[src/rtl/ppu_pkg.sv]
// Shared types and constants for the PPU register read path.
package ppu_pkg;

  typedef enum logic [1:0] {
    StIdle,
    StReq,
    StDone
  } rd_state_e;

  localparam int unsigned      PPU_VRAM_ADDR_W     = 14;
  localparam logic [5:0]       PALETTE_PAGE        = 6'h3F;
  localparam logic [13:0]      PALETTE_MIRROR_MASK = 14'h2FFF;

endpackage

[src/rtl/ppu_rd_watchdog.sv]
// Cycle counter for a pending VRAM read; expired flags the Limit-th enabled cycle.
module ppu_rd_watchdog #(
  parameter int unsigned Limit = 16
) (
  input  logic clk,
  input  logic rst_n,
  input  logic clr,
  input  logic en,
  output logic expired
);

  localparam int unsigned CntW = (Limit > 1) ? $clog2(Limit) : 1;

  logic [CntW-1:0] count_q, count_d;

  always_comb begin
    count_d = count_q;
    if (clr) begin
      count_d = '0;
    end else if (en) begin
      count_d = count_q + 1'b1;
    end
  end

  always_ff @(posedge clk) begin
    if (!rst_n) begin
      count_q <= '0;
    end else begin
      count_q <= count_d;
    end
  end

  assign expired = en && (count_q == CntW'(Limit - 1));

endmodule

[src/rtl/ppu_reg_data_read.sv]
// CPU read path of PPUDATA: returns the read buffer (or palette) and refills it from VRAM.
// Optional watchdog on the VRAM request is enabled by defining PPU_RD_TIMEOUT_EN.
module ppu_reg_data_read
  import ppu_pkg::*;
#(
  parameter int unsigned ADDR_W         = PPU_VRAM_ADDR_W,
  parameter int unsigned TIMEOUT_CYCLES = 16
) (
  input  logic              clk,
  input  logic              rst_n,
  input  logic              data_read_en,
  input  logic [15:0]       address_in,
  input  logic [7:0]        pal_rd_data,
  output logic [7:0]        cpu_data_out,
  output logic              cpu_data_valid,
  output logic              vram_rd_req,
  output logic [ADDR_W-1:0] vram_rd_addr,
  input  logic              vram_rd_ack,
  input  logic [7:0]        vram_rd_data,
  output logic              reg_data_read_completed,
  output logic              busy,
  output logic              rd_timeout
);

  rd_state_e         state_q, state_d;
  logic [7:0]        buf_q, buf_d;
  logic [7:0]        data_q, data_d;
  logic              valid_q, valid_d;
  logic              req_q, req_d;
  logic [ADDR_W-1:0] addr_q, addr_d;
  logic              comp_q, comp_d;
  logic              timeout_hit;

  logic [ADDR_W-1:0] rd_addr;
  logic              accept;
  logic              unused_addr_hi;

  // Upper address bits are dropped so the VRAM space mirrors at 0x4000.
  assign rd_addr        = address_in[ADDR_W-1:0];
  assign unused_addr_hi = ^address_in[15:ADDR_W];
  assign accept         = (state_q == StIdle) && data_read_en;

`ifdef PPU_RD_TIMEOUT_EN
  logic wd_expired;
  logic timeout_q;

  ppu_rd_watchdog #(
    .Limit (TIMEOUT_CYCLES)
  ) u_watchdog (
    .clk     (clk),
    .rst_n   (rst_n),
    .clr     (accept),
    .en      ((state_q == StReq) && !vram_rd_ack),
    .expired (wd_expired)
  );

  assign timeout_hit = wd_expired;

  always_ff @(posedge clk) begin
    if (!rst_n) begin
      timeout_q <= 1'b0;
    end else if (timeout_hit) begin
      timeout_q <= 1'b1;
    end
  end

  assign rd_timeout = timeout_q;
`else
  assign timeout_hit = 1'b0;
  assign rd_timeout  = 1'b0;
`endif

  always_comb begin
    state_d = state_q;
    buf_d   = buf_q;
    data_d  = data_q;
    valid_d = 1'b0;
    req_d   = req_q;
    addr_d  = addr_q;
    comp_d  = 1'b0;
    unique case (state_q)
      StIdle: begin
        if (accept) begin
          // Palette reads bypass the buffer; the buffer refills from the nametable underneath.
          if (rd_addr[13:8] == PALETTE_PAGE) begin
            data_d = pal_rd_data;
            addr_d = rd_addr & ADDR_W'(PALETTE_MIRROR_MASK);
          end else begin
            data_d = buf_q;
            addr_d = rd_addr;
          end
          valid_d = 1'b1;
          req_d   = 1'b1;
          state_d = StReq;
        end
      end
      StReq: begin
        if (vram_rd_ack) begin
          buf_d   = vram_rd_data;
          req_d   = 1'b0;
          comp_d  = 1'b1;
          state_d = StDone;
        end else if (timeout_hit) begin
          buf_d   = 8'h00;
          req_d   = 1'b0;
          comp_d  = 1'b1;
          state_d = StDone;
        end
      end
      StDone: begin
        state_d = StIdle;
      end
      default: begin
        state_d = StIdle;
      end
    endcase
  end

  always_ff @(posedge clk) begin
    if (!rst_n) begin
      state_q <= StIdle;
      buf_q   <= 8'h00;
      data_q  <= 8'h00;
      valid_q <= 1'b0;
      req_q   <= 1'b0;
      addr_q  <= '0;
      comp_q  <= 1'b0;
    end else begin
      state_q <= state_d;
      buf_q   <= buf_d;
      data_q  <= data_d;
      valid_q <= valid_d;
      req_q   <= req_d;
      addr_q  <= addr_d;
      comp_q  <= comp_d;
    end
  end

  assign cpu_data_out            = data_q;
  assign cpu_data_valid          = valid_q;
  assign vram_rd_req             = req_q;
  assign vram_rd_addr            = addr_q;
  assign reg_data_read_completed = comp_q;
  assign busy                    = (state_q != StIdle);

endmodule

[config.mk]
export PLATFORM = asap7
export DESIGN_NAME = ppu_reg_data_read
export DESIGN_NICKNAME = d
export VERILOG_FILES = /design/src/rtl/ppu_pkg.sv /design/src/rtl/ppu_rd_watchdog.sv /design/src/rtl/ppu_reg_data_read.sv
export SDC_FILE = /design/constraint.sdc
export NUM_CORES = 1
export LEC_CHECK = 0
export ABC_AREA = 1
export BUFFER_PORTS_ARGS = -buffer_cell BUFx2_ASAP7_75t_R
export CAP_MARGIN = 20
export CORE_UTILIZATION = 35
export CORNER = WC
export DETAILED_ROUTE_END_ITERATION = 16
export PLACE_DENSITY = 0.59
export SKIP_LAST_GASP = 1
export SYNTH_ARGS = -nofsm -noshare
export SYNTH_HDL_FRONTEND = slang
export SYNTH_SLANG_ARGS = --single-unit
[constraint.sdc]
# times in ps, capacitances in fF
create_clock -name clk -period 350 [get_ports clk]
set_clock_uncertainty 20 [all_clocks]
set_input_delay 0 -clock clk [delete_from_list [all_inputs] [get_ports clk]]
set_output_delay 0 -clock clk [all_outputs]
set_load 2 [all_outputs]
**Word-level counts from Yosys, hierarchy flattened**

Index checks and enable logic that the tools add are counted.

- Register bits after elaboration: 35
- Output and inout bits: 27

- Equality and inequality tests: 4
- Multiplexer cells: 11
- Reductions and logical operators: 10

Operators with widths:

| cell | number |
|---|---|
| 8-bit 2-to-1 mux | 2 |
| 13-bit 2-to-1 mux | 1 |
| 2-bit AND reduction | 5 |
| 6-bit == test (second input constant) | 1 |
| 1-bit 2-to-1 mux | 4 |
| 2-bit 2-to-1 mux | 2 |
| 2-bit inequality test (second input constant) | 2 |
| 2-bit case mux with 2 select lines | 1 |
| 2-bit nonzero test | 2 |
| 3-bit AND reduction | 1 |
| 2-bit by 1-bit == test with 1-bit output (second input constant) | 1 |
| 2-bit zero test | 1 |
| 1-bit case mux with 2 select lines | 1 |
| 1-bit logical AND | 1 |

**Depth between registers and ports, before layout**

Gate-level depths: netlist of run 1.

- Depth after elaboration: 4
- Mapped depth: 5

**Worst setup path before layout of run 1**

OpenSTA, ideal clock, no wires.

- Kind: flip-flop to flip-flop
- Start: register state_q[1]
- End: register data_q[7] (netlist: cpu_data_out[7])
- Library setup time: 30.0 ps
- Data arrival time: 258.2 ps
- Required time: 300.0 ps
- Slack: 41.8 ps
- Stages on the path, launching flop included: 6
- Buffers on the path: 1
- Path through: DFFHQNx1 -> AND2x4 -> NAND2x2 -> BUFx4f -> AOI21x1 -> AOI21x1

- Word-level cells in the longest chain between the ends: 3

Ends and longest elaborated chain:

| element | line | source |
|---|---|---|
| start: declaration | ppu_reg_data_read.sv:25 | `rd_state_e state_q, state_d;` |
| start signal: assignment | ppu_reg_data_read.sv:121 | `state_q <= StIdle;` |
| start signal: assignment | ppu_reg_data_read.sv:129 | `state_q <= state_d;` |
| 2-bit zero test * | ppu_reg_data_read.sv:41, ppu_reg_data_read.sv:81 |  |
| 1-bit logical AND | ppu_reg_data_read.sv:41 | `assign accept = (state_q == StIdle) && data_read_en;` |
| 2-bit AND reduction (no source line) * | - |  |
| end signal: assignment | ppu_reg_data_read.sv:131 | `data_q <= data_d;` |
| end: declaration | ppu_reg_data_read.sv:27 | `logic [7:0] data_q, data_d;` |

Every way passes the cells marked *; elsewhere a longest branch is shown, timed or not.
A chain may end at the register's enable or synchronous reset.

**Worst setup path after layout of run 1**

- Start: register state_q[1]
- End: register addr_q[13] (netlist: vram_rd_addr[13])

- Word-level cells in the longest chain between the ends: 3

Ends and longest elaborated chain:

| element | line | source |
|---|---|---|
| 2-bit zero test * | ppu_reg_data_read.sv:41, ppu_reg_data_read.sv:81 |  |
| 1-bit logical AND | ppu_reg_data_read.sv:41 |  |
| 2-bit AND reduction (no source line) * | - |  |
| end signal: assignment | ppu_reg_data_read.sv:134 | `addr_q <= addr_d;` |
| end: declaration | ppu_reg_data_read.sv:30 | `logic [ADDR_W-1:0] addr_q, addr_d;` |

Marked as above.

==> results of run 1 <==
==> repair_timing <==
item | in CTS | in global routing
resized for setup | 0 | 2
hold buffers | 89 | 0
endpoints found under the hold margin | 33 | 0
setup endpoints to repair | 0 | 4
==> registers in the layout, indices dropped and copies added, names as in the netlist <==
signal	cells
buf_q	8
cpu_data_out	8
cpu_data_valid	1
reg_data_read_completed	1
state_q	2
vram_rd_addr	14
vram_rd_req	1
==> power groups by stage <==
stage / Clock [W] / Combinational [W] / Sequential [W]
after global routing: 0.0000448 / 0.0000675 / 0.000107
after global placement: 0 / 0.0000488 / 0.000110
after detailed placement: 0 / 0.0000491 / 0.000110
final: 0.0000410 / 0.0000635 / 0.000106
after CTS: 0.0000422 / 0.0000634 / 0.000106
after floorplan: 0 / 0.0000345 / 0.000110
==> stage by stage <==
| stage | setup slack, ps | hold slack, ps | TNS, ps | utilization [%] |
|---|---|---|---|---|
| 2_1_floorplan | 41.84 | -16.78 | 0 | - |
| 3_3_place_gp | 39.95 | 18.69 | 0 | 44.16 |
| 3_5_place_dp | 40.15 | 19.53 | 0 | 44.16 |
| 4_1_cts | 1.627 | 0.2898 | 0 | 54.51 |
| 5_1_grt | -4.424 | 0.2123 | -8.478 | 54.68 |
| 6_report | 8.572 | 2.582 | 0 | 54.68 |
==> critical path: stages, from the launching register on <==
cell,delay (ps)
DFFHQNx1,98
AND2x4,41
NAND2x2,25
BUFx12f,41
NOR2x1,25
AOI211x1,23
BUFx2,37
==> cell usage after synthesis, drive strengths merged <==
library cell  instances  area, µm²
AND3                  2     0.1750
OAI21                18      2.100
NOR2                 15      1.312
INV                  46      2.027
OA21                  9     0.9185
BUF                  11     0.9914
AOI21                25      2.916
AND2                  3     0.3208
NAND2                 4     0.4666
AOI211               13      2.274
DFFHQN               35      10.21
AO21                  1    0.08748
OR2                   1    0.08748
TIELO                 1    0.04374
NOR3                  1     0.1604
==> routing by layer <==
layer | up-vias | wire length (µm)
M4 | 38 | 22
M1 | 871 | -
M5 | 0 | 36
M6 | 0 | 0
M3 | 79 | 224
M7 | - | 0
M2 | 964 | 188
==> worst min path at each step <==
stage / startpoint / endpoint / slack (ps) / cells past startpoint
6_report: vram_rd_data[0] / buf_q[0] / 3 / 6
5_1_grt: vram_rd_data[0] / buf_q[0] / 0.2 / 6
4_1_cts: vram_rd_data[5] / buf_q[5] / 0.3 / 6
3_5_place_dp: address_in[12] / vram_rd_addr[12] / 20 / 3
3_3_place_gp: address_in[12] / vram_rd_addr[12] / 19 / 3
2_1_floorplan: address_in[12] / vram_rd_addr[12] / -17 / 2
==> logic make-up after synthesis <==
logic type,Yosys count
AND/OR/NAND/NOR,26
buffers and inverters,57
other,1
AO/OA/AOI/OAI,66
flip-flops,35
==> final cells by class <==
| cell class | instances | area [µm²] |
|---|---|---|
| inverters | 46 | 2.041 |
| clock buffers | 6 | 0.4374 |
| fillers | 404 | 30.33 |
| flip-flops and latches | 35 | 10.21 |
| well taps | 60 | 1.750 |
| tie cells | 1 | 0.04374 |
| multi-input cells | 92 | 10.82 |
| repair buffers | 152 | 11.30 |
==> key figures, run 1 <==
Global routing
  • GR Overflow Total: 0
  • Total GRT Usage: under 10%
  • GR peak layer: M3
  • Vias in the first global route: ~2,000
  • Pin count of the biggest net entering global routing: 28
  • First-pass GRT wire length: around 840 µm
  • Grt M4 use: 1.871%
  • GR Util M2: a little under an eighth
  • GRT M3 Usage: between 10% and 20%

Layout
  • # diodes: 0
  • Commonest non-fill, non-tap cell in the layout: BUFx2
  • Share of layout cells above drive strength 1: about 53%
  • Final nets: 369
  • Commonest cells after routing, fill and taps aside: BUFx2 (155), INVx1 (44), DFFHQNx1 (35)
  • Non-Filler Cell Area, Final: between 30 and 40 µm²
  • Final std cells w/o fill: a little under 400
  • Syn-to-layout area delta: 51.94%

Synthesis
  • Gate Count Post-Synth: about 190
  • Post-synthesis sequential area ratio: between 40% and 50%
  • Adder-Cell Fraction of Synth Area: 0%
  • Xor-xnor portion of the synthesized cell area: 0%
  • Mapped Avg Cell Area: about 0.13 µm²
  • Largest family of logic cells by synthesized area: compound AO/OA/AOI/OAI gates
  • Synth unique cells: 21
  • Compound-cell area share of the yosys netlist: 34.44%
  • Simple-gate portion of the synthesized area: 10.47%
  • Syn_nets: 221
  • Syn. warnings: 1
  • Yosys reg bits: 35
  • Mapped cell area: approximately 24 µm²

Clock tree
  • H-tree level count: 2
  • Worst skew pair latency: around 75 ps
  • CTS clk-pin slew, worst paths: ~48 ps
  • Setup Fix Bufs, Post-CTS: 0
  • Worst-case clock buffer depth: 2
  • # clock sinks: 35
  • CTS Buf Count: 5
  • CTS tree: built
  • CTS root buf: BUFx2

Floorplan
  • I/O pin total: between 60 and 70
  • Die area: 106.0 µm²
  • Starting density of the core: 35.99%
  • Overall die width: about 10 µm
  • Rows: 30
  • Core area: 66.92 µm²
  • Die Y-Extent: 10.30 µm

Drt
  • DRT antenna net count: 0
  • Vias: 1,952
  • Initial DRT Pass Iterations: 2
  • Starting DRC count in detailed routing: 13
  • DR vias/cell: between 4 and 5
  • Total routed wirelength: around 470 µm
  • Post-route DRC: 0
  • DR WL/cell: about 1.2 µm

Power
  • Sw Pwr: 0.00006217 W
  • Sw Share: around 29%
  • Worst VDD drop: ~1.5 mV
  • Cell Pwr Density: 5766 mW/mm²
  • Internal: roughly 0.00015 W
  • Reg power frac: about half
  • Logic pwr share: 30.1%
  • Overall power: between 0.0002 and 0.00025 W
  • Leak: around 410 nW
  • Clock group share of total power: between 10% and 20%

STA
  • Worst slew margin: about 37%
  • Final setup viols: 0
  • Peak Freq: between 2 and 3 GHz
  • Worst Max-Slew Pin Slew: between 200 and 250 ps
  • RSZ-0062 raised after global routing: true
  • Period utilisation layout: 97.55%
  • Final Hold Fails: 0
  • Post-layout min period: roughly 340 ps
  • Final slew viol count: 0

Critical path
  • R2R depth: 6
  • Worst Path Max Fanout: 27
  • CP endpoint: vram_rd_addr[13]
  • Worst Path Required: roughly 390 ps
  • CP Launch Point: state_q[1]
  • RR Startpoint: state_q[1]
  • Crit path DAT: 377 ps
  • Crit end category: flop
  • Reg-to-reg slack, setup: around 8.6 ps
  • CP Launch Type: flop
  • Setup Crit Path Kind: reg2reg
  • Capturing point of the worst reg2reg path: vram_rd_addr[13]

Place
  • Dpl hpwl: approximately 320 µm
  • Final Wtd Congestion: between 0.5 and 0.6
  • DP Cell Count: around 300
  • Post-Place Cell Area: around 30 µm²
  • I/O Buffers: between 50 and 60

Job
  • Max Cap Viol: 0

Run status
  • Status: completed

Min path
  • HP Class: in2reg
(Power assumes the default switching activity.)
==> run 2, diff against run 1 <==
--- a/config.mk
+++ b/config.mk
@@ -5,13 +5,13 @@
 export SDC_FILE = /design/constraint.sdc
 export NUM_CORES = 1
 export LEC_CHECK = 0
-export ABC_AREA = 1
 export BUFFER_PORTS_ARGS = -buffer_cell BUFx2_ASAP7_75t_R
 export CAP_MARGIN = 20
 export CORE_UTILIZATION = 35
 export CORNER = WC
 export DETAILED_ROUTE_END_ITERATION = 16
-export PLACE_DENSITY = 0.59
+export PLACE_DENSITY = 0.6
+export REMOVE_ABC_BUFFERS = 1
 export SKIP_LAST_GASP = 1
 export SYNTH_ARGS = -nofsm -noshare
 export SYNTH_HDL_FRONTEND = slang
==> constraint.sdc (replaced) <==
# times in ps, capacitances in fF
create_clock -name clk -period 284 [get_ports clk]
set_clock_uncertainty 20 [all_clocks]
set_input_delay 0 -clock clk [delete_from_list [all_inputs] [get_ports clk]]
set_output_delay 0 -clock clk [all_outputs]
set_load 2 [all_outputs]
==> key figures, run 2 <==
Critical path
  • Crit path DAT: 345 ps (-32 ps)
  • Highest-delay cell along the critical path: DFFHQNx1
  • Cell family with most CP delay: flip-flops
  • CP Launch Type: flop
  • Worst Path Max Fanout: 6 (-78%)
  • R2R depth: 5 (-1)
  • Reg-to-reg slack, setup: -28 ps (-36 ps)
  • Capturing point of the worst reg2reg path: vram_rd_addr[8]
  • RR Startpoint: state_q[1]
  • Worst Path Required: 317 ps (-68 ps)
  • Crit-path cells: BUFx3 -> NAND3x2 -> BUFx3 -> OR2x2 -> OA211x2
  • CP most frequent cell: BUFx3
  • Crit end category: flop
  • Crit path buffers/inverters: 2 (unchanged)
  • Setup Crit Path Kind: reg2reg
  • Worst path max stage delay: 96 ps (-2 ps)

Floorplan
  • Core area: 71.41 µm² (+6.7%)
  • Die Y-Extent: 10.56 µm (+2.6%)
  • I/O pin total: 63 (unchanged)
  • Starting density of the core: 35.95% (-0.038 points)
  • Die area: 111.6 µm² (+5.3%)
  • Rows: 31 (+3.3%)
  • Overall die width: 10.56 µm (+2.6%)

Drt
  • Post-route DRC: 0 (unchanged)
  • DR vias/cell: 5.314 (+6.7%)
  • DR WL/cell: 1.373 µm (+14%)
  • Initial DRT Pass Iterations: 2 (unchanged)
  • WL M4: 47 µm (+110%)
  • M3 Wirelength: 222 µm (-0.89%)
  • Starting DRC count in detailed routing: 20 (+7)
  • Total routed wirelength: 490 µm (+4.0%)
  • M2 wire length: 199 µm (+5.9%)
  • DRT antenna net count: 0 (unchanged)
  • Vias: 1,897 (-2.8%)

Place
  • Pre-CTS WS: -36.18 ps (-76.33 ps)
  • Dpl hpwl: 348.3 µm (+7.2%)
  • Final Wtd Congestion: 0.4817 (-6.0%)
  • I/O Buffers: 59 (unchanged)

Clock tree
  • Worst-case clock buffer depth: 2 (unchanged)
  • CTS tree: built
  • CTS Buf Count: 5 (unchanged)
  • # clock sinks: 35 (unchanged)
  • CTS clk-pin slew, worst paths: 45 ps (-3 ps)
  • CTS root buf: BUFx2
  • Worst skew pair latency: 74 ps (about the same)
  • H-tree level count: 2 (unchanged)

Global routing
  • Total GRT Usage: 5.712% (-0.30 points)
  • Vias in the first global route: 1,869 (-7.9%)
  • Pin count of the biggest net entering global routing: 36 (+29%)
  • First-pass GRT wire length: 816 µm (-2.3%)
  • GR Overflow Total: 0 (unchanged)

STA
  • Final Hold Fails: 0 (unchanged)
  • Post-layout min period: 311.5 ps (-29.89 ps)
  • Final setup viols: 32 (+32)
  • Worst slew margin: 47.66% (+11 points)
  • Peak Freq: 3.210 GHz (+9.6%)
  • Final slew viol count: 0 (unchanged)
  • Period utilisation layout: 109.7% (+12 points)
  • Worst Max-Slew Pin Slew: 167.5 ps (-33.72 ps)
  • Setup WS post-layout: -27.54 ps (-36.11 ps)
  • RSZ-0062 raised after global routing: true

Synthesis
  • Syn. warnings: 1 (unchanged)
  • Mapped cell area: 25.68 µm² (+6.6%)
  • Post-synth top flop: DFFHQNx1
  • Most common cell in the netlist: INVx1
  • Fraction of registers with async set or reset after synthesis: 0% (unchanged)
  • Synth top area share: 39.75% (-2.6 points)
  • Yosys top cell by area: DFFHQNx1
  • Gate Count Post-Synth: 209 (+13%)
  • Area contributors post-synth: DFFHQNx1 (40%), OA211x2 (9.5%), OA21x2 (6.8%), INVx1 (6.3%), BUFx2 (6.0%)
  • Post-synthesis sequential area ratio: 39.75% (-2.6 points)
  • Most frequent cells after synthesis: INVx1 (37), DFFHQNx1 (35), BUFx2 (21), OA211x2 (21), OA21x2 (17)
  • Mapped Avg Cell Area: 0.1228 µm² (-5.6%)
  • Yosys reg bits: 35 (unchanged)
  • Synth unique cells: 20 (-4.8%)

Layout
  • Filler cells: 385 (-4.7%)
  • Commonest non-fill, non-tap cell in the layout: BUFx2
  • Final Util: 47.10% (-7.6 points)
  • Syn-to-layout area delta: 31.01%
  • Largest register FFs: 14 (unchanged)
  • Final nets: 332 (-10%)
  • # diodes: 0 (unchanged)
  • Share of layout cells above drive strength 1: 61.36% (+8.6 points)
  • Commonest cells after routing, fill and taps aside: BUFx2 (107), INVx1 (36), DFFHQNx1 (35)

Power
  • Worst VDD drop: 1.711 mV (+17%)
  • Leak: 416.7 nW (+2.2%)
  • Overall power: 0.0002492 W (+18%)
  • Cell Pwr Density: 7410 mW/mm² (+29%)

Run status
  • Status: complete, but fails checks
  • Failing checks: setup timing

Min path
  • Hold wc startpoint: vram_rd_data[3]
  • Hold Crit Endpoint: buf_q[3]
  • WHS Path Cells: 4 (-2)
  • HP Class: in2reg

Job
  • Max Cap Viol: 0 (unchanged)
## run 2: changes by cell type after synthesis, sizes merged, moves of 12 or more
cell	delta
AOI21	-16
AOI211	-12
BUF	+24
NOR2	-15
OA211	+21
OAI21	-18
## run 2: kinds of logic after synthesis
kind of cell    Yosys count  synth area share, %
simple gates             42                15.62
compound gates           58                24.47
buf+inv                  73                19.99
other cells               1               0.1704
flops                    35                39.75
## run 2: worst min-delay path, stage by stage
cell     delay [ps]
BUFx2            19
BUFx2            23
OR4x1            22
OA211x2          33
## run 2: worst max path at each step
stage	start	end	cells after the start	slack (ps)
6_report	state_q[1]	vram_rd_addr[8]	5	-28
5_1_grt	state_q[1]	vram_rd_addr[8]	5	-41
4_1_cts	state_q[1]	buf_q[7]	4	-27
3_5_place_dp	state_q[1]	buf_q[7]	3	-36
3_3_place_gp	state_q[1]	buf_q[7]	3	-33
2_1_floorplan	state_q[0]	cpu_data_out[0]	3	-117
## run 2: power by group
part           internal, W  total [W]  switching, W
Combinational    0.0000399  0.0000700     0.0000298
Clock            0.0000168  0.0000501     0.0000333
Sequential        0.000126   0.000129    0.00000332
Total             0.000182   0.000249     0.0000664
## run 2: layout make-up
cell class                 instances  area [µm²]  share of cell area, %
tap                               62       1.808                  5.375
multi-input combinational        100       10.47                  31.12
timing repair buffer             115       8.967                  26.66
tie                                1     0.04374                 0.1300
clock buffer                       6      0.4374                  1.300
inverter                          38       1.706                  5.072
sequential                        35       10.21                  30.34
## run 2: repair_timing
item / CTS / global route
hold endpoints to repair: 34 / 1
cloned: 1 / 0
resized for setup: 7 / 8
hold buffers: 42 / 1
pin swaps: 0 / 2
endpoints found under the setup margin: 33 / 33
setup buffers: 1 / 1
## run 2: metal layers
metal / share of wire [%] / GRT usage, %
M3: 45 / 10.46
M6: 0 / 0
M5: 4.3 / 2.052
M2: 41 / 12.79
M4: 9.6 / 2.702
M7: 0 / 0
## run 2: per-stage QoR
step | instance area (µm²) | TNS (ps) | hold WS [ps] | cells
2_1_floorplan | 22.22 | -2848 | -16.32 | 174
3_3_place_gp | 29.32 | -699.9 | 47.76 | 305
3_5_place_dp | 29.32 | -714.7 | 47.74 | 305
4_1_cts | 33.15 | -689.9 | 1.326 | 355
5_1_grt | 33.64 | -1006 | 0.2387 | 357
6_report | 33.64 | -632.4 | 4.835 | 357
==> run 3, diff against run 2 <==
--- a/config.mk
+++ b/config.mk
@@ -7,10 +7,11 @@
 export LEC_CHECK = 0
 export BUFFER_PORTS_ARGS = -buffer_cell BUFx2_ASAP7_75t_R
 export CAP_MARGIN = 20
+export CORE_MARGIN = 3
 export CORE_UTILIZATION = 35
 export CORNER = WC
 export DETAILED_ROUTE_END_ITERATION = 16
-export PLACE_DENSITY = 0.6
+export PLACE_DENSITY_LB_ADDON = 0.12
 export REMOVE_ABC_BUFFERS = 1
 export SKIP_LAST_GASP = 1
 export SYNTH_ARGS = -nofsm -noshare
==> key figures, run 3 (synthesis results as in run 2) <==
Critical path
  • Worst path max stage delay: 95 ps (about the same)
  • Highest-delay cell along the critical path: DFFHQNx1
  • Crit end category: flop
  • CP Launch Type: flop
  • Crit path DAT: 349 ps (+5 ps)
  • Worst Path Max Fanout: 9 (+3)
  • Worst Path Required: 322 ps (+5 ps)
  • Setup Crit Path Kind: reg2reg
  • Crit-path cells: BUFx3 -> NAND3x2 -> BUFx6f -> OR2x2 -> OA211x2

Power
  • Worst VDD drop: 1.842 mV (+7.6%)
  • Cell Pwr Density: 7769 mW/mm² (+4.8%)
  • Overall power: 0.0002666 W (+7.0%)
  • Leak: 425.3 nW (+2.1%)

STA
  • Setup TNS: -716.5 ps (-84.07 ps)
  • Final setup viols: 31 (-3.1%)
  • Worst Max-Slew Pin Slew: 164.7 ps (-2.769 ps)
  • RSZ-0062 raised after global routing: true
  • Peak Freq: 3.210 GHz (about the same)
  • Period utilisation layout: 109.7% (about the same)
  • Post-layout min period: 311.5 ps (+0.004600 ps)
  • Setup WS post-layout: -27.55 ps (-0.004600 ps)
  • Fin Hold WS: -15.14 ps (-19.98 ps)
  • Worst slew margin: 48.53% (+0.87 points)
  • Final slew viol count: 0 (unchanged)
  • Final Hold Fails: 1 (+1)

Floorplan
  • Die Y-Extent: 14.56 µm (+38%)
  • Die area: 212.1 µm² (+90%)
  • Overall die width: 14.56 µm (+38%)
  • Rows: 30 (-3.2%)
  • Core area: 69.11 µm² (-3.2%)
  • I/O pin total: 63 (unchanged)
  • Starting density of the core: 37.15% (+1.2 points)

Layout
  • Commonest cells after routing, fill and taps aside: BUFx2 (117), INVx1 (36), DFFHQNx1 (35)
  • Final Util: 49.66% (+2.6 points)
  • Final nets: 340 (+2.4%)
  • Share of layout cells above drive strength 1: 62.95% (+1.6 points)
  • Largest register FFs: 14 (unchanged)
  • # diodes: 0 (unchanged)
  • Commonest non-fill, non-tap cell in the layout: BUFx2
  • Syn-to-layout area delta: 33.68%

Clock tree
  • CTS clk-pin slew, worst paths: 50 ps (+5 ps)
  • CTS Buf Count: 5 (unchanged)
  • CTS root buf: BUFx2
  • H-tree level count: 2 (unchanged)
  • # clock sinks: 35 (unchanged)
  • CTS tree: built
  • Worst skew pair latency: 77 ps (+3 ps)
  • Worst-case clock buffer depth: 2 (unchanged)
  • Cts hold-fix bufs: 49 (+17%)

Drt
  • Post-route DRC: 0 (unchanged)
  • Vias: 2,031 (+7.1%)
  • DR WL/cell: 1.811 µm (+32%)
  • Initial DRT Pass Iterations: 3 (+1)
  • Starting DRC count in detailed routing: 59 (+200%)
  • DRT antenna net count: 0 (unchanged)
  • DR vias/cell: 5.564 (+4.7%)
  • Total routed wirelength: 661 µm (+35%)

Run status
  • Failing checks: hold timing, setup timing
  • Status: complete, but fails checks

Global routing
  • Total GRT Usage: 3.813% (-1.9 points)
  • Pin count of the biggest net entering global routing: 36 (unchanged)
  • First-pass GRT wire length: 1.019 mm (+25%)
  • GR Overflow Total: 0 (unchanged)
  • Vias in the first global route: 2,021 (+8.1%)

Place
  • I/O Buffers: 59 (unchanged)
  • Final Wtd Congestion: 0.4927 (+2.3%)
  • Dpl hpwl: 475.2 µm (+36%)

Job
  • Max Cap Viol: 0 (unchanged)

Min path
  • HP Class: in2reg
run 3: cell types whose count changed in the layout (fill, tap and decap cells not counted), sizes merged:
| cell | before | now |
|---|---|---|
| BUF | 121 | 131 |
run 3: area by class of cell:
| cell class | instances | area [µm²] |
|---|---|---|
| clock buffers | 8 | 0.6707 |
| fillers | 383 | 34.79 |
| inverters | 38 | 1.691 |
| multi-input cells | 100 | 10.44 |
| flip-flops and latches | 35 | 10.21 |
| well taps | 60 | 1.750 |
| tie cells | 1 | 0.04374 |
| repair buffers | 123 | 9.521 |
run 3: worst paths after layout:
path	startpoint	slack (ps)	endpoint	cells after the start
setup reg to reg	state_q[1]	-28	vram_rd_addr[4]	5
hold reg to reg	vram_rd_req	83	vram_rd_req	2
hold / removal	data_read_en	-15	state_q[0]	4
setup / recovery	state_q[1]	-28	vram_rd_addr[4]	5
run 3: power breakdown:
| group | switching (W) | internal (W) |
|---|---|---|
| clock network | 0.0000379 | 0.0000266 |
| registers | 0.00000333 | 0.000126 |
| logic | 0.0000312 | 0.0000415 |
| total | 0.0000724 | 0.000194 |
run 3: critical path, delay by kind of cell, from the launching register on:
| kind | cells | cell delay [ps] |
|---|---|---|
| AND/OR/NAND/NOR | 2 | 59 |
| buffers and inverters | 2 | 79 |
| AO/OA/AOI/OAI | 1 | 37 |
| flip-flops | 1 | 95 |
run 3: through the flow:
stage                     setup WS, ps  cell area, µm²  instances
after floorplan                 -116.6           22.22        174
after global placement          -43.28           29.19        302
after detailed placement        -40.39           29.19        302
after CTS                       -29.14           34.29        365
after global routing            -40.00           34.32        365
final                           -27.55           34.32        365
run 3: what timing repair did:
action | 4_1_cts | 5_1_grt
endpoints found under the setup margin | 34 | 34
hold endpoints to repair | 35 | 1
gates cloned | 3 | 0
resized for setup | 12 | 2
setup buffers | 3 | 0
pin swaps | 2 | 0
run 3: layer usage:
layer | global-route usage, % | vias up | part of all wire, % | wire length (µm)
M1 | - | 852 | - | -
M2 | 7.616 | 1053 | 39 | 257
M3 | 6.576 | 90 | 41 | 274
M4 | 2.772 | 36 | 12 | 79
M5 | 1.889 | 0 | 7.6 | 50
M6 | 0 | 0 | 0 | 0
M7 | 0 | - | 0 | 0
